==> src/rtl/link_dataflow_scheduler_pkg.sv <==
// Shared types and constant helpers for the link-RAM dataflow scheduler.
package link_df_pkg;

  typedef enum logic [0:0] {
    SERVE = 1'b0,
    INIT  = 1'b1
  } state_t;

  function automatic int clog2(input int n);
    int r;
    r = 0;
    while ((1 << r) < n) r++;
    return r;
  endfunction

  // Free-list terminator: all-ones at width w; callers cast down to their word width.
  function automatic logic [63:0] null_ptr(input int w);
    return (w >= 64) ? '1 : ((64'd1 << w) - 64'd1);
  endfunction

endpackage

==> src/rtl/link_dataflow_scheduler_if.sv <==
// Request/return channels and link-RAM port bundled between controllers, scheduler and RAM.
interface link_dataflow_scheduler_if #(
  parameter int ADDR_WIDTH = 7,
  parameter int DATA_WIDTH = 8,
  parameter int CH         = 2
);

  logic [CH-1:0]            ch_req_valid;
  logic [CH-1:0]            ch_req_ready;
  logic [CH-1:0]            ch_req_write;
  logic [CH*ADDR_WIDTH-1:0] ch_req_addr;
  logic [CH*DATA_WIDTH-1:0] ch_req_wdata;
  logic [CH-1:0]            ch_rd_valid;
  logic [DATA_WIDTH-1:0]    ch_rd_data;
  logic                     ram_en;
  logic                     ram_we;
  logic [ADDR_WIDTH-1:0]    ram_addr;
  logic [DATA_WIDTH-1:0]    ram_wdata;
  logic [DATA_WIDTH-1:0]    ram_rdata;

  modport master (
    output ch_req_valid, ch_req_write, ch_req_addr, ch_req_wdata, ram_rdata,
    input  ch_req_ready, ch_rd_valid, ch_rd_data, ram_en, ram_we, ram_addr, ram_wdata
  );

  modport slave (
    input  ch_req_valid, ch_req_write, ch_req_addr, ch_req_wdata, ram_rdata,
    output ch_req_ready, ch_rd_valid, ch_rd_data, ram_en, ram_we, ram_addr, ram_wdata
  );

endinterface

==> src/rtl/link_dataflow_scheduler_rr_arbiter.sv <==
// Combinational round-robin pick: first valid channel after last_grant, wrapping at CH.
module link_df_rr_arbiter
  import link_df_pkg::*;
#(
  parameter int CH = 2,
  localparam int IDW = clog2(CH)
) (
  input  logic [CH-1:0]  valid_i,
  input  logic [IDW-1:0] last_grant_i,
  output logic [CH-1:0]  grant_o,
  output logic [IDW-1:0] id_o
);

  logic found;

  // Pass 1 covers channels above last_grant; pass 2 is the wrap back from ch0.
  always_comb begin
    grant_o = '0;
    id_o    = '0;
    found   = 1'b0;
    for (int i = 0; i < CH; i++) begin
      if (!found && valid_i[i] && (IDW'(i) > last_grant_i)) begin
        found      = 1'b1;
        grant_o[i] = 1'b1;
        id_o       = IDW'(i);
      end
    end
    for (int i = 0; i < CH; i++) begin
      if (!found && valid_i[i]) begin
        found      = 1'b1;
        grant_o[i] = 1'b1;
        id_o       = IDW'(i);
      end
    end
  end

endmodule

==> src/rtl/link_dataflow_scheduler.sv <==
// Round-robin CH->1 link-RAM scheduler with free-list init sweep (LINK_DF_INIT_EN); command 1 cycle after
// handshake, read return RD_LATENCY cycles later; ready is a combinational grant, held low during INIT.
module link_dataflow_scheduler
  import link_df_pkg::*;
#(
  parameter int ADDR_WIDTH = 7,
  parameter int DATA_WIDTH = 8,
  parameter int DEPTH      = 128,
  parameter int CH         = 2,
  parameter int RD_LATENCY = 1
) (
  input  logic clk,
  input  logic rst_n,
  input  logic init_start,
  output logic init_busy,
  output logic init_done,
  link_dataflow_scheduler_if.slave bus
);

  localparam int IDW = clog2(CH);

  logic [CH-1:0]         grant;
  logic [CH-1:0]         ready;
  logic [CH-1:0]         rd_valid;
  logic [IDW-1:0]        grant_id;
  logic                  hs;
  logic                  serve;
  logic                  sel_we;
  logic [ADDR_WIDTH-1:0] sel_addr;
  logic [DATA_WIDTH-1:0] sel_wdata;

  logic                  ram_en_q;
  logic                  ram_we_q;
  logic [ADDR_WIDTH-1:0] ram_addr_q;
  logic [DATA_WIDTH-1:0] ram_wdata_q;
  logic [IDW-1:0]        last_grant_q;
  logic [RD_LATENCY:0]   tag_vld_q;
  logic [IDW-1:0]        tag_id_q [RD_LATENCY+1];

`ifdef LINK_DF_INIT_EN
  localparam int KW = ADDR_WIDTH + 1;
  localparam logic [DATA_WIDTH-1:0] NULL_PTR = DATA_WIDTH'(null_ptr(DATA_WIDTH));

  state_t                state_q;
  logic [KW-1:0]         k_q;
  logic [KW-1:0]         sweep_k;
  logic                  sweep_last;
  logic [DATA_WIDTH-1:0] sweep_wdata;
  logic                  init_done_q;

  assign serve     = (state_q == SERVE);
  assign init_busy = (state_q == INIT);
  assign init_done = init_done_q;

  // In SERVE the next sweep word is always entry 0 (used when init_start lands without a grant).
  always_comb begin
    sweep_k     = serve ? '0 : k_q;
    sweep_last  = (sweep_k == KW'(DEPTH - 1));
    sweep_wdata = sweep_last ? NULL_PTR : DATA_WIDTH'(sweep_k + KW'(1));
  end
`else
  logic unused_init;
  assign unused_init = init_start ^ (DEPTH < 0);
  assign serve       = 1'b1;
  assign init_busy   = 1'b0;
  assign init_done   = 1'b1;
`endif

  link_df_rr_arbiter #(.CH(CH)) u_arb (
    .valid_i      (bus.ch_req_valid),
    .last_grant_i (last_grant_q),
    .grant_o      (grant),
    .id_o         (grant_id)
  );

  assign ready = (serve && rst_n) ? grant : '0;
  assign hs    = |(bus.ch_req_valid & ready);

  always_comb begin
    sel_we    = 1'b0;
    sel_addr  = '0;
    sel_wdata = '0;
    for (int i = 0; i < CH; i++) begin
      if (grant[i]) begin
        sel_we    = bus.ch_req_write[i];
        sel_addr  = bus.ch_req_addr[i*ADDR_WIDTH +: ADDR_WIDTH];
        sel_wdata = bus.ch_req_wdata[i*DATA_WIDTH +: DATA_WIDTH];
      end
    end
  end

  always_ff @(posedge clk or negedge rst_n) begin
    if (!rst_n) begin
      ram_en_q     <= 1'b0;
      ram_we_q     <= 1'b0;
      ram_addr_q   <= '0;
      ram_wdata_q  <= '0;
      last_grant_q <= IDW'(CH - 1);
`ifdef LINK_DF_INIT_EN
      state_q      <= SERVE;
      k_q          <= '0;
      init_done_q  <= 1'b0;
`endif
    end else begin
      ram_en_q <= 1'b0;
      ram_we_q <= 1'b0;
      if (hs) begin
        ram_en_q     <= 1'b1;
        ram_we_q     <= sel_we;
        ram_addr_q   <= sel_addr;
        ram_wdata_q  <= sel_wdata;
        last_grant_q <= grant_id;
      end
`ifdef LINK_DF_INIT_EN
      case (state_q)
        SERVE: begin
          if (init_start) begin
            state_q     <= INIT;
            init_done_q <= 1'b0;
            // A grant in the start cycle owns the next port slot; the sweep slips by one.
            if (hs) begin
              k_q <= '0;
            end else begin
              ram_en_q    <= 1'b1;
              ram_we_q    <= 1'b1;
              ram_addr_q  <= ADDR_WIDTH'(sweep_k);
              ram_wdata_q <= sweep_wdata;
              k_q         <= KW'(1);
            end
          end
        end
        INIT: begin
          if (k_q == KW'(DEPTH)) begin
            state_q     <= SERVE;
            init_done_q <= 1'b1;
          end else begin
            ram_en_q    <= 1'b1;
            ram_we_q    <= 1'b1;
            ram_addr_q  <= ADDR_WIDTH'(sweep_k);
            ram_wdata_q <= sweep_wdata;
            k_q         <= k_q + KW'(1);
          end
        end
      endcase
`endif
    end
  end

  // Stage 0 rides alongside the RAM command; stage RD_LATENCY lines up with ram_rdata.
  always_ff @(posedge clk or negedge rst_n) begin
    if (!rst_n) begin
      tag_vld_q <= '0;
      for (int i = 0; i <= RD_LATENCY; i++) tag_id_q[i] <= '0;
    end else begin
      tag_vld_q   <= {tag_vld_q[RD_LATENCY-1:0], hs & ~sel_we};
      tag_id_q[0] <= grant_id;
      for (int i = 1; i <= RD_LATENCY; i++) tag_id_q[i] <= tag_id_q[i-1];
    end
  end

  always_comb begin
    rd_valid = '0;
    for (int i = 0; i < CH; i++) begin
      rd_valid[i] = tag_vld_q[RD_LATENCY] && (tag_id_q[RD_LATENCY] == IDW'(i));
    end
  end

  assign bus.ch_req_ready = ready;
  assign bus.ch_rd_valid  = rd_valid;
  assign bus.ch_rd_data   = tag_vld_q[RD_LATENCY] ? bus.ram_rdata : '0;
  assign bus.ram_en       = ram_en_q;
  assign bus.ram_we       = ram_we_q;
  assign bus.ram_addr     = ram_addr_q;
  assign bus.ram_wdata    = ram_wdata_q;

endmodule
==> src/flat_wrapper.sv <==
// flat-port wrapper written by rule: the top's interface ports become plain ports
module link_dataflow_scheduler_flat import link_df_pkg::*;
#(
  parameter int ADDR_WIDTH = 7,
  parameter int DATA_WIDTH = 8,
  parameter int DEPTH      = 128,
  parameter int CH         = 2,
  parameter int RD_LATENCY = 1
)
  (clk, rst_n, init_start, init_busy, init_done, bus_ch_req_valid, bus_ch_req_write, bus_ch_req_addr, bus_ch_req_wdata, bus_ram_rdata, bus_ch_req_ready, bus_ch_rd_valid, bus_ch_rd_data, bus_ram_en, bus_ram_we, bus_ram_addr, bus_ram_wdata);
  link_dataflow_scheduler_if #(.ADDR_WIDTH(ADDR_WIDTH), .DATA_WIDTH(DATA_WIDTH), .CH(CH)) bus_i ();
  input  logic clk;
  input  logic rst_n;
  input  logic init_start;
  output logic init_busy;
  output logic init_done;
  input wire logic [$bits(bus_i.ch_req_valid)-1:0] bus_ch_req_valid;
  input wire logic [$bits(bus_i.ch_req_write)-1:0] bus_ch_req_write;
  input wire logic [$bits(bus_i.ch_req_addr)-1:0] bus_ch_req_addr;
  input wire logic [$bits(bus_i.ch_req_wdata)-1:0] bus_ch_req_wdata;
  input wire logic [$bits(bus_i.ram_rdata)-1:0] bus_ram_rdata;
  output wire logic [$bits(bus_i.ch_req_ready)-1:0] bus_ch_req_ready;
  output wire logic [$bits(bus_i.ch_rd_valid)-1:0] bus_ch_rd_valid;
  output wire logic [$bits(bus_i.ch_rd_data)-1:0] bus_ch_rd_data;
  output wire logic [$bits(bus_i.ram_en)-1:0] bus_ram_en;
  output wire logic [$bits(bus_i.ram_we)-1:0] bus_ram_we;
  output wire logic [$bits(bus_i.ram_addr)-1:0] bus_ram_addr;
  output wire logic [$bits(bus_i.ram_wdata)-1:0] bus_ram_wdata;
  assign bus_i.ch_req_valid = bus_ch_req_valid;
  assign bus_i.ch_req_write = bus_ch_req_write;
  assign bus_i.ch_req_addr = bus_ch_req_addr;
  assign bus_i.ch_req_wdata = bus_ch_req_wdata;
  assign bus_i.ram_rdata = bus_ram_rdata;
  assign bus_ch_req_ready = bus_i.ch_req_ready;
  assign bus_ch_rd_valid = bus_i.ch_rd_valid;
  assign bus_ch_rd_data = bus_i.ch_rd_data;
  assign bus_ram_en = bus_i.ram_en;
  assign bus_ram_we = bus_i.ram_we;
  assign bus_ram_addr = bus_i.ram_addr;
  assign bus_ram_wdata = bus_i.ram_wdata;
  link_dataflow_scheduler #(.ADDR_WIDTH(ADDR_WIDTH), .DATA_WIDTH(DATA_WIDTH), .DEPTH(DEPTH), .CH(CH), .RD_LATENCY(RD_LATENCY)) u_core (.clk(clk), .rst_n(rst_n), .init_start(init_start), .init_busy(init_busy), .init_done(init_done), .bus(bus_i));
endmodule
==> config.mk <==
export PLATFORM = ihp-sg13g2
export DESIGN_NAME = link_dataflow_scheduler_flat
export DESIGN_NICKNAME = d
export VERILOG_FILES = /design/src/rtl/link_dataflow_scheduler_pkg.sv /design/src/rtl/link_dataflow_scheduler_if.sv /design/src/rtl/link_dataflow_scheduler_rr_arbiter.sv /design/src/rtl/link_dataflow_scheduler.sv /design/src/flat_wrapper.sv
export SDC_FILE = /design/constraint.sdc
export NUM_CORES = 1
export LEC_CHECK = 0
export ABC_CLOCK_PERIOD_IN_PS = 2350
export BUFFER_PORTS_ARGS = -buffer_cell sg13g2_buf_2
export CAP_MARGIN = 20
export CORE_MARGIN = 22
export CORE_UTILIZATION = 49
export DETAILED_ROUTE_END_ITERATION = 8
export PLACE_DENSITY_LB_ADDON = 0.3
export SLEW_MARGIN = 20
export SYNTH_ARGS = -nofsm -noshare
export SYNTH_HDL_FRONTEND = slang
export SYNTH_SLANG_ARGS = --single-unit
==> constraint.sdc <==
create_clock -name clk -period 2.35 [get_ports clk]
set_clock_uncertainty 0.2 [all_clocks]
set_input_delay 0.47 -clock clk [delete_from_list [all_inputs] [get_ports clk]]
set_output_delay 0.47 -clock clk [all_outputs]
set_load 0.05 [all_outputs]
# == Word-level counts from Yosys, hierarchy flattened ==
# Cells that the tools add are included.
# op_classes
n_reduce_logical,8
bitwise,4
muxes,16
add_sub_neg,0
div,0
n_mul,0
shifts,0
n_lt_le_gt_ge,1
n_eq_ne,0
# ops
cell,count
2-to-1 mux 8 bit,3
2-to-1 mux 7 bit,2
2-to-1 mux 1 bit,10
logical AND 1 bit,5
AND 2 bit,1
zero test 1 bit,2
2-to-1 mux 2 bit,1
inverter 1 bit,2
OR reduction 2 bit,1
AND 1 bit,1
greater-than comparator 1 bit (first input constant),1
# totals
elab_cells,37
mem_bits_rw,0
reg_bits,22
in_bits,45
memories,0
latch_bits,0
rom_bits,0
output_inout_bits,31

# == Longest topological paths before layout ==
# Gate-level depths: netlist of the first run.
# depth
depth_word,13
ltp_mapped,5
depth_no_buf,3

# == Hierarchy ==
# Synthesis of the first run repeated with hierarchy kept, for this count alone.
# hier_totals
hier_cells,120
hier_area_um2,2081.0
# modules_own_cells
mod,seq_area_each_um2,area_each_um2,instances,cells_per_inst
link_dataflow_scheduler,1077.8,2041.1,1,115
link_df_rr_arbiter,0.0,39.9,1,5

# == Least setup slack after synthesis of the first run ==
# OpenSTA, ideal clock, no wires.
# synth_path
path_kind,input to output
startpoint,input port rst_n
endpoint,output port bus_ch_req_ready[1]
t_arrival_ps,930
path_buffers,2
stages,4
slack_ps,750
required_ps,1680
path_cell_list,and2_1 -> buf_8 -> buf_8 -> and2_1
# synth_via
elab_chain_cells,1
# synth_lines
item,line_no,source
start: declaration,flat_wrapper.sv:13,input logic rst_n;
2-to-1 mux 2 bit,link_dataflow_scheduler.sv:76,assign ready = (serve && rst_n) ? grant : '0;
end: declaration,flat_wrapper.sv:22,output wire logic [$bits(bus_i.ch_req_ready)-1:0] bus_ch_req_ready;
# No other way between the ends.

# == Worst setup path in the final report of the first run ==
# layout_path
startpoint,input port bus_ch_req_valid[0]
endpoint,output port bus_ch_req_ready[1]
# layout_via
elab_chain_cells,6
# layout_lines
item,line_no,source
start: declaration,flat_wrapper.sv:17,input wire logic [$bits(bus_i.ch_req_valid)-1:0] bus_ch_req_valid;
logical AND 1 bit,link_dataflow_scheduler_rr_arbiter.sv:29,if (!found && valid_i[i]) begin
2-to-1 mux 1 bit,link_dataflow_scheduler_rr_arbiter.sv:29,
zero test 1 bit,link_dataflow_scheduler_rr_arbiter.sv:29,
logical AND 1 bit,link_dataflow_scheduler_rr_arbiter.sv:29,
2-to-1 mux 1 bit,link_dataflow_scheduler_rr_arbiter.sv:29,
2-to-1 mux 2 bit,link_dataflow_scheduler.sv:76,
# No other way between the ends.

==> results of run 1 <==
placed cells by master, fill, tap and decap left out, drive strengths merged:
cell type	netlist	routed
buf	12	91
nand3	47	47
dfrbpq	22	22
nand2	16	16
and2	14	14
inv	2	4
a21oi	3	3
nand3b	2	2
nand2b	1	1
o21ai	1	1
nor2b	1	1
nor2	1	1
tielo	1	1
tiehi	1	1
power breakdown:
part / switching (mW) / internal, mW
combinational: 0.158 / 0.0759
clock: 0.0747 / 0.0450
sequential: 0.0183 / 0.563
total: 0.251 / 0.684
logic make-up after synthesis:
logic type / Yosys count / share of synthesized area, %
compound gates: 4 / 1.71
buf+inv: 14 / 11.3
flops: 22 / 50.7
other cells: 2 / 0.683
simple gates: 82 / 35.6
final timing paths:
check | startpoint | slack (ns) | cells past startpoint | end
worst max-delay path | bus_ch_req_valid[0] | 0.69 | 4 | bus_ch_req_ready[1]
max in group asynchronous | rst_n | 1.38 | 2 | u_core.bus.ram_addr[0]$_DFFE_PN0P_
min in group asynchronous | rst_n | 0.27 | 1 | u_core.bus.ram_wdata[6]$_DFFE_PN0P_
worst min-delay path | u_core.tag_vld_q[0]$_DFF_PN0_ | 0.005 | 0 | u_core.tag_vld_q[1]$_DFF_PN0_
worst max register to register | u_core.last_grant_q$_DFFE_PN1P_ | 1.27 | 4 | u_core.bus.ram_wdata[0]$_DFFE_PN0P_
worst min register to register | u_core.tag_vld_q[0]$_DFF_PN0_ | 0.005 | 0 | u_core.tag_vld_q[1]$_DFF_PN0_
state kept, by name, indices dropped and copies added (netlist names):
name	flops
u_core.bus.ram_en	1
u_core.last_grant_q	1
u_core.bus.ram_wdata	8
u_core.tag_id_q	2
u_core.bus.ram_addr	7
u_core.bus.ram_we	1
u_core.tag_vld_q	2
cell type report:
type	count	area (um^2)	area share (%)
flip-flops and latches	22	1080	39.8
multi-input cells	86	793	29.3
repair buffers	86	755	27.9
clock buffers	5	45.4	1.68
tie cells	2	14.5	0.536
clock inverters	2	10.9	0.402
inverters	2	10.9	0.402
synth_stat cells (2+ instances only):
| library cell | n | share of area [%] |
|---|---|---|
| sg13g2_nand2_1 | 6 | 2.0 |
| sg13g2_a21oi_1 | 3 | 1.3 |
| sg13g2_nand2_2 | 10 | 5.1 |
| sg13g2_buf_4 | 3 | 2.0 |
| sg13g2_buf_8 | 5 | 5.6 |
| sg13g2_inv_1 | 2 | 0.51 |
| sg13g2_buf_1 | 3 | 1.0 |
| sg13g2_and2_1 | 14 | 6.0 |
| sg13g2_dfrbpq_1 | 22 | 51 |
| sg13g2_nand3_1 | 47 | 20 |
| sg13g2_nand3b_1 | 2 | 1.2 |
per-stage QoR:
stage | utilization, % | setup slack, ns | cell area, um^2 | power (mW) | hold WS [ns]
finish | 64.1 | 0.694 | 2710 | 0.935 | 0.00501
global placement | 62.7 | 0.735 | 2650 | 0.817 | -0.0141
CTS | 64.1 | 0.686 | 2710 | 0.942 | 0.00694
detailed placement | 62.7 | 0.689 | 2650 | 0.824 | -0.0123
floorplan | - | 0.750 | 2120 | 0.751 | -0.0164
global route | 64.1 | 0.658 | 2710 | 0.975 | 0.00950
layer usage:
layer	wire [um]	part of all wire [%]	global-route usage, %	up-vias
Metal2	2820	52	15.5	503
Metal1	-	-	-	590
Metal4	41	0.76	0	0
Metal5	0	0	0	-
Metal3	2560	47	10.4	16
==> results.txt, run 1 <==
----------------------------------------------------
[Status]
  Status ... finished clean

[Yosys]
  Library cells used by synthesis ... 18
  Most used flip-flop cell after synthesis ... sg13g2_dfrbpq_1
  Yosys warns ... 1
  Mapped Avg Cell Area ... 17.1 um^2
  Cells after synthesis ... 124
  Number of storage elements in the synthesis netlist ... 22
  Mapped Nets ... 169
  Fraction of the yosys area taken by sequential cells ... 50.7%
  Cell area after technology mapping ... 0.00212 mm^2

[Routing]
  Final WL ... 5420 um
  Initial drt markers ... 57
  Length of the first detailed-routing pass in iterations ... 4
  DRC viols ... 0
  Vias/cell ... 5.41
  Vias ... 1109
  Number of routed nets with antenna violations ... 0
  DR WL/cell ... 26.4 um

[Clock tree]
  Resized cells post-CTS ... 0
  Number of levels the H-tree was split into ... 2
  Number of post-CTS setup repair buffers ... 0
  Clock Path Buffers ... 2
  Clk Tree Root Cell ... sg13g2_buf_2
  Hold buffers post-CTS ... 0
  CTS Buf Count ... 5
  Sink Count ... 22
  Insertion delay to the later sink of the worst-skew pair ... 0.20 ns
  Clock slew at reported path FFs ... 0.06 ns
  CTS tree ... built

[Floorplan]
  Number of I/O pins ... 76
  Vertical die dimension ... 110 um
  Initial core utilization ... 50.3%
  Die outline area ... 0.0121 mm^2
  Core area ... 0.00423 mm^2
  Site Rows ... 17
  Overall die width ... 110 um
  # Taps ... 0

[Timing]
  Transition at the pin with the smallest max-transition slack ... 0.246 ns
  Achievable Freq ... 0.604 GHz
  Number of max-fanout violations in the final report ... 0
  Final count of negative-setup-slack endpoints ... 0
  Unrepaired setup endpoints after global routing ... no
  Total negative slack ... 0 ns
  Headroom to the max-slew limit ... 90.2%
  Post-layout min period ... 1.66 ns
  Final period utilization ... 70.5%
  Final-report hold violation count ... 0
  Total count of max-transition violations in the final report ... 0

[Critical path]
  Kind of start point of the critical path ... input pin
  Cell with the largest stage delay on the worst path ... sg13g2_nand2b_1
  Crit path capture type ... output port
  Critical-path cell list ... buf_2 > nand2b_1 > and2_1 > buf_2
  CP max stage delay ... 0.17 ns
  Arrival time at the worst endpoint ... 0.99 ns
  Family of cells with the greatest summed delay on the critical path ... simple AND/OR/NAND/NOR gates
  Type of the worst setup path ... input pin to output port
  Largest fanout of any net on the critical path ... 6
  Cell with the most instances on the worst path ... sg13g2_buf_2
  Crit path buffers/inverters ... 2
  WP data required ... 1.68 ns

[Cells and area]
  Layout overhead on the synthesized area ... 27.4%
  Number of nets at the end of the flow ... 250
  Fin cells ... 205
  Total inserted antenna cells ... 0
  Fraction of layout instances using a drive strength above 1 ... 42.4%
  Layout fillers ... 224

[Global route]
  Number of global-route vias before repair ... 1169
  Aggregate global routing overflow ... 0
  First-pass GRT wire length ... 8190 um
  Pin count of the biggest net entering global routing ... 9
  GRT Total Usage ... 6.30%
  Antenna violations before repair ... 0

[Power]
  Power per cell area ... 345 mW/mm^2
  Leakage power summed over all cells ... 112 nW
  Highest ir drop seen on vdd ... 2.93 mV

[Job]
  Max-cap violations ... 0

[Placement]
  Final estimated routing congestion in global placement ... 0.635
  Port Buf Inserts ... 72
  Post-detailed-placement half-perimeter wirelength ... 4540 um
  Cell count after placement ... 198

[Worst hold path]
  Classification of the worst-slack hold path ... register to register

----------------------------------------------------
Power figures use the tool's default switching activity.
==> inputs of run 2 (changes only) <==
Settings changed: ABC_CLOCK_PERIOD_IN_PS 2350 to 1640, CORE_UTILIZATION 49 to 45.
Clock period 2.35 ns to 1.64 ns, I/O delays scaled along.
==> results.txt, run 2 (synthesis results as in run 1) <==
----------------------------------------------------
[Timing]
  Number of max-fanout violations in the final report ... 0 (unchanged)
  Post-layout min period ... 1.34 ns
  Final period utilization ... 81.5%
  Unrepaired setup endpoints after global routing ... no (unchanged)
  Final-report hold violation count ... 0 (unchanged)
  Headroom to the max-slew limit ... 90.4% (was 90.2%)
  Final Hold Slack ... 0.00371 ns (was 0.00501 ns)
  Total negative slack ... 0 ns (unchanged)
  Achievable Freq ... 0.748 GHz
  Total count of max-transition violations in the final report ... 0 (unchanged)
  Smallest setup slack after layout ... 0.304 ns (was 0.694 ns)
  Final count of negative-setup-slack endpoints ... 0 (unchanged)
  Transition at the pin with the smallest max-transition slack ... 0.242 ns (was 0.246 ns)

[Routing]
  Number of routed nets with antenna violations ... 0 (unchanged)
  Length of the first detailed-routing pass in iterations ... 4 (unchanged)
  Initial drt markers ... 58 (was 57)
  DR WL/cell ... 27.6 um (was 26.4 um)
  Vias/cell ... 5.36 (was 5.41)
  DRC viols ... 0 (unchanged)
  Vias ... 1098 (was 1109)
  Final WL ... 5660 um (was 5420 um)

[Cells and area]
  Total inserted antenna cells ... 0 (unchanged)
  Layout overhead on the synthesized area ... 27.4% (unchanged)
  Footprint of the multi-input gates ... 793 um^2 (unchanged)
  Leading cell types in the layout, fill and taps excluded ... sg13g2_buf_2, sg13g2_nand3_1, sg13g2_dfrbpq_1, sg13g2_and2_1, sg13g2_buf_1 (unchanged)
  Layout fillers ... 247 (was 224)
  Leading cell type in the layout, fill and taps excluded ... sg13g2_buf_2 (unchanged)
  Largest register FFs ... 8 (unchanged)
  Number of nets at the end of the flow ... 250 (unchanged)
  Fraction of layout instances using a drive strength above 1 ... 42.4% (unchanged)
  Fin cells ... 205 (unchanged)
  Combined flip-flop and latch cell area ... 0.00108 mm^2 (unchanged)

[Floorplan]
  # Taps ... 0 (unchanged)
  Site Rows ... 17 (unchanged)
  Overall die width ... 113 um (was 110 um)
  Die outline area ... 0.0127 mm^2 (was 0.0121 mm^2)
  Vertical die dimension ... 113 um (was 110 um)
  Initial core utilization ... 48.5% (was 50.3%)
  Number of I/O pins ... 76 (unchanged)
  Core area ... 0.00438 mm^2 (was 0.00423 mm^2)

[Global route]
  Global Route Metal4 Usage ... 0% (unchanged)
  Metal3 routing resource usage after global routing ... 10.0% (was 10.4%)
  Antenna violations before repair ... 0 (unchanged)
  Global-route layer with the greatest usage ... Metal2 (unchanged)
  GRT Total Usage ... 6.17% (was 6.30%)
  Number of global-route vias before repair ... 1189 (was 1169)
  Aggregate global routing overflow ... 0 (unchanged)
  Metal2 track demand over resource in global routing ... 15.3% (was 15.5%)
  Pin count of the biggest net entering global routing ... 9 (unchanged)
  First-pass GRT wire length ... 8270 um (was 8190 um)

[Clock tree]
  Clk Tree Root Cell ... sg13g2_buf_2 (unchanged)
  CTS tree ... built (unchanged)
  Resized cells post-CTS ... 0 (unchanged)
  Sink Count ... 22 (unchanged)
  CTS Buf Count ... 5 (unchanged)
  Clock Path Buffers ... 2 (unchanged)
  Clock slew at reported path FFs ... 0.07 ns (was 0.06 ns)
  Hold buffers post-CTS ... 0 (unchanged)
  Number of post-CTS setup repair buffers ... 0 (unchanged)
  Number of levels the H-tree was split into ... 2 (unchanged)
  Insertion delay to the later sink of the worst-skew pair ... 0.20 ns (about the same)

[Worst hold path]
  Classification of the worst-slack hold path ... register to register (unchanged)
  Hold Path Sink ... u_core.tag_id_q[0]$_DFF_PN0_ (was u_core.tag_vld_q[1]$_DFF_PN0_)
  Hold Startpoint ... u_core.tag_id_q[1]$_DFF_PN0_ (was u_core.tag_vld_q[0]$_DFF_PN0_)
  Hold Path Cell Cnt ... 0 (unchanged)

[Job]
  Max-cap violations ... 0 (unchanged)

[Critical path]
  Largest fanout of any net on the critical path ... 5 (was 6)
  R2R depth ... 4 (unchanged)
  WP data required ... 1.11 ns (was 1.68 ns)
  Crit path capture type ... output port (unchanged)
  Type of the worst setup path ... register to output port (was input pin to output port)
  Launch point of the critical path ... u_core.last_grant_q$_DFFE_PN1P_ (was bus_ch_req_valid[0])
  Arrival time at the worst endpoint ... 0.81 ns (was 0.99 ns)
  Endpoint of the most critical register-to-register path ... u_core.bus.ram_we$_DFF_PN0_ (was u_core.bus.ram_wdata[0]$_DFFE_PN0P_)
  Kind of start point of the critical path ... register (was input pin)
  Flop2flop setup slack ... 0.58 ns (was 1.27 ns)
  Worst R2R Start ... u_core.last_grant_q$_DFFE_PN1P_ (unchanged)

[Power]
  Power per cell area ... 499 mW/mm^2 (was 345 mW/mm^2)
  Sum of internal, switching and leakage power ... 1.35 mW (was 935 uW)
  Highest ir drop seen on vdd ... 4.29 mV (was 2.93 mV)
  Leakage power summed over all cells ... 119 nW (was 112 nW)

[Placement]
  Minimum setup slack after placement ... 0.180 ns (was 0.689 ns)
  Post-detailed-placement half-perimeter wirelength ... 4650 um (was 4540 um)
  Port Buf Inserts ... 72 (unchanged)
  Cell count after placement ... 198 (unchanged)
  Final estimated routing congestion in global placement ... 0.607 (was 0.635)

[Status]
  Status ... finished clean (unchanged)

----------------------------------------------------
## run 2: where the power goes
| group | internal, mW | switching, mW |
|---|---|---|
| clock | 0.0648 | 0.117 |
| sequential | 0.805 | 0.0255 |
| combinational | 0.109 | 0.228 |
## run 2: cell type report
cell class	count	share of cell area [%]
Inverter	2	0.402
Clock buffer	5	1.68
Timing Repair Buffer	86	27.9
Multi-Input combinational cell	86	29.3
Tie cell	2	0.536
Clock inverter	2	0.402
Sequential cell	22	39.8
## run 2: metrics by stage
step	utilization (%)	area, um^2
2_1_floorplan	-	2120
3_3_place_gp	60.5	2650
3_5_place_dp	60.5	2650
4_1_cts	61.8	2710
5_1_grt	61.8	2710
6_report	61.8	2710
## run 2: routing by layer
metal	vias up	routed length [um]
Metal5	-	0
Metal4	0	12
Metal3	6	2640
Metal2	502	3010
Metal1	590	-
## run 2: worst max path at each step
| stage | endpoint | slack (ns) | cells past startpoint |
|---|---|---|---|
| after global routing | bus_ch_req_ready[1] | 0.22 | 3 |
| after global placement | u_core.bus.ram_addr[4]$_DFFE_PN0P_ | 0.21 | 6 |
| after CTS | bus_ch_req_ready[1] | 0.30 | 3 |
| after detailed placement | u_core.bus.ram_addr[1]$_DFFE_PN0P_ | 0.18 | 6 |
| final | bus_ch_req_ready[1] | 0.30 | 3 |
| after floorplan | bus_ch_req_ready[1] | 0.32 | 4 |
## run 2: critical path, cell delays in order, from the launching register on
cell and delay, ns:
sg13g2_dfrbpq_1 0.22, sg13g2_nand2b_1 0.15, sg13g2_and2_1 0.10, sg13g2_buf_2 0.14
==> inputs of run 3 (changes only) <==
Settings changed: ABC_CLOCK_PERIOD_IN_PS 1640 to 1200, CORE_UTILIZATION 45 to 41.
Clock period 1.64 ns to 1.2 ns, I/O delays scaled along.
==> results.txt, run 3 (synthesis results as in run 1) <==
----------------------------------------------------
[Status]
  Status ... finished clean (unchanged)

[Floorplan]
  Overall die width ... 116 um (was 113 um)
  # Taps ... 0 (unchanged)
  Vertical die dimension ... 116 um (was 113 um)
  Core area ... 0.00487 mm^2 (was 0.00438 mm^2)
  Initial core utilization ... 43.7% (was 48.5%)
  Die outline area ... 0.0135 mm^2 (was 0.0127 mm^2)
  Number of I/O pins ... 76 (unchanged)
  Site Rows ... 18 (was 17)

[Timing]
  Final count of negative-setup-slack endpoints ... 0 (unchanged)
  Total count of max-transition violations in the final report ... 0 (unchanged)
  Transition at the pin with the smallest max-transition slack ... 0.242 ns (about the same)
  Total negative slack ... 0 ns (unchanged)
  Smallest setup slack after layout ... 0.0398 ns (was 0.304 ns)
  Headroom to the max-slew limit ... 90.4% (about the same)
  Final period utilization ... 96.7%
  Post-layout min period ... 1.16 ns
  Number of max-fanout violations in the final report ... 0 (unchanged)
  Final Hold Slack ... 0.0000157 ns (was 0.00371 ns)
  Unrepaired setup endpoints after global routing ... no (unchanged)
  Final-report hold violation count ... 0 (unchanged)
  Achievable Freq ... 0.862 GHz

[Global route]
  Aggregate global routing overflow ... 0 (unchanged)
  First-pass GRT wire length ... 8310 um (was 8270 um)
  Antenna violations before repair ... 0 (unchanged)
  Number of global-route vias before repair ... 1138 (was 1189)
  Pin count of the biggest net entering global routing ... 9 (unchanged)
  GRT Total Usage ... 5.78% (was 6.17%)

[Critical path]
  Kind of start point of the critical path ... register (unchanged)
  Setup crit end ... bus_ch_rd_data[5] (was bus_ch_req_ready[1])
  Type of the worst setup path ... register to output port (unchanged)
  Endpoint of the most critical register-to-register path ... u_core.bus.ram_addr[6]$_DFFE_PN0P_ (was u_core.bus.ram_we$_DFF_PN0_)
  Arrival time at the worst endpoint ... 0.72 ns (was 0.81 ns)
  Flop2flop setup slack ... 0.18 ns (was 0.58 ns)
  R2R depth ... 5 (was 4)
  WP data required ... 0.76 ns (was 1.11 ns)
  Worst R2R Start ... u_core.last_grant_q$_DFFE_PN1P_ (unchanged)
  Crit path capture type ... output port (unchanged)
  Launch point of the critical path ... u_core.tag_vld_q[1]$_DFF_PN0_ (was u_core.last_grant_q$_DFFE_PN1P_)
  Largest fanout of any net on the critical path ... 6 (was 5)

[Placement]
  Minimum setup slack after placement ... 0.0369 ns (was 0.180 ns)
  Final estimated routing congestion in global placement ... 0.632 (was 0.607)
  Post-Place Cell Area ... 0.00267 mm^2 (was 0.00265 mm^2)
  Post-detailed-placement half-perimeter wirelength ... 4720 um (was 4650 um)
  Port Buf Inserts ... 72 (unchanged)

[Clock tree]
  CTS tree ... built (unchanged)
  Number of post-CTS setup repair buffers ... 0 (unchanged)
  Sink Count ... 22 (unchanged)
  CTS Buf Count ... 5 (unchanged)
  Insertion delay to the later sink of the worst-skew pair ... 0.19 ns (was 0.20 ns)
  Clock slew at reported path FFs ... 0.04 ns (was 0.07 ns)
  Clk Tree Root Cell ... sg13g2_buf_4 (was sg13g2_buf_2)
  Number of levels the H-tree was split into ... 2 (unchanged)
  Clock Path Buffers ... 2 (unchanged)

[Cells and area]
  Leading cell types in the layout, fill and taps excluded ... sg13g2_buf_2, sg13g2_nand3_1, sg13g2_dfrbpq_1, sg13g2_and2_1 (was sg13g2_buf_2, sg13g2_nand3_1, sg13g2_dfrbpq_1, sg13g2_and2_1, sg13g2_buf_1)
  Util after Layout ... 57.6% (was 61.8%)
  Layout overhead on the synthesized area ... 31.9% (was 27.4%)
  Number of nets at the end of the flow ... 253 (was 250)
  Leading cell type in the layout, fill and taps excluded ... sg13g2_buf_2 (unchanged)
  Layout fillers ... 264 (was 247)
  Total inserted antenna cells ... 0 (unchanged)
  Fraction of layout instances using a drive strength above 1 ... 46.2% (was 42.4%)
  Largest register FFs ... 8 (unchanged)
  Finished Cell Area ... 0.00280 mm^2 (was 0.00271 mm^2)

[Routing]
  Length of the first detailed-routing pass in iterations ... 4 (unchanged)
  DRC viols ... 0 (unchanged)
  DR WL/cell ... 26.9 um (was 27.6 um)
  Initial drt markers ... 37 (was 58)
  Vias ... 1062 (was 1098)
  Number of routed nets with antenna violations ... 0 (unchanged)
  Vias/cell ... 5.11 (was 5.36)
  Final WL ... 5600 um (was 5660 um)

[Power]
  Power per cell area ... 691 mW/mm^2 (was 499 mW/mm^2)
  Highest ir drop seen on vdd ... 7.51 mV (was 4.29 mV)
  Leakage power summed over all cells ... 149 nW (was 119 nW)

[Job]
  Max-cap violations ... 0 (unchanged)

[Worst hold path]
  Classification of the worst-slack hold path ... register to register (unchanged)

----------------------------------------------------
[run 3: worst min path at each step]
stage	endpoint	slack (ns)	depth (start not counted)	startpoint
final	u_core.tag_id_q[0]$_DFF_PN0_	0.00002	0	u_core.tag_id_q[1]$_DFF_PN0_
after global routing	u_core.tag_id_q[0]$_DFF_PN0_	0.01	0	u_core.tag_id_q[1]$_DFF_PN0_
after CTS	u_core.tag_id_q[0]$_DFF_PN0_	0.001	0	u_core.tag_id_q[1]$_DFF_PN0_
after detailed placement	u_core.tag_vld_q[1]$_DFF_PN0_	-0.02	0	u_core.tag_vld_q[0]$_DFF_PN0_
after global placement	u_core.tag_id_q[0]$_DFF_PN0_	-0.01	0	u_core.tag_id_q[1]$_DFF_PN0_
after floorplan	u_core.tag_id_q[0]$_DFF_PN0_	-0.02	0	u_core.tag_id_q[1]$_DFF_PN0_
[run 3: area by class of cell]
| class | instances | area, um^2 | share of cell area, % |
|---|---|---|---|
| clock buffers | 5 | 72.6 | 2.59 |
| clock inverters | 2 | 10.9 | 0.388 |
| inverters | 2 | 10.9 | 0.388 |
| multi-input cells | 86 | 797 | 28.4 |
| flip-flops and latches | 22 | 1080 | 38.6 |
| tie cells | 2 | 14.5 | 0.518 |
| repair buffers | 89 | 816 | 29.1 |
[run 3: through the flow]
stage          cells  power, mW
2_1_floorplan    124       1.47
3_3_place_gp     200       1.61
3_5_place_dp     200       1.62
4_1_cts          208       1.95
5_1_grt          208       2.01
6_report         208       1.94
[run 3: critical path: stages, from the launching register on]
cell,delay [ns]
sg13g2_dfrbpq_2,0.21
sg13g2_buf_2,0.10
sg13g2_and2_1,0.08
sg13g2_buf_2,0.14
[run 3: timing repair]
item | CTS | global route
hold buffers | 1 | 0
hold endpoints to repair | 1 | 0
gates resized for setup | 3 | 4
setup endpoints to repair | 5 | 3
[run 3: report_power, final]
group          total [mW]  internal [mW]  switching, mW
sequential           1.14           1.11         0.0346
combinational       0.471          0.160          0.311
clock               0.323          0.159          0.164
total                1.94           1.43          0.509
[run 3: routing by layer]
metal   GRT usage [%]  wire, um  vias to the layer above
Metal3           8.31      2250                        6
Metal2           15.8      3320                      459
Metal1              -         -                      597
Metal4              0        23                        0
Metal5              0         0                        -
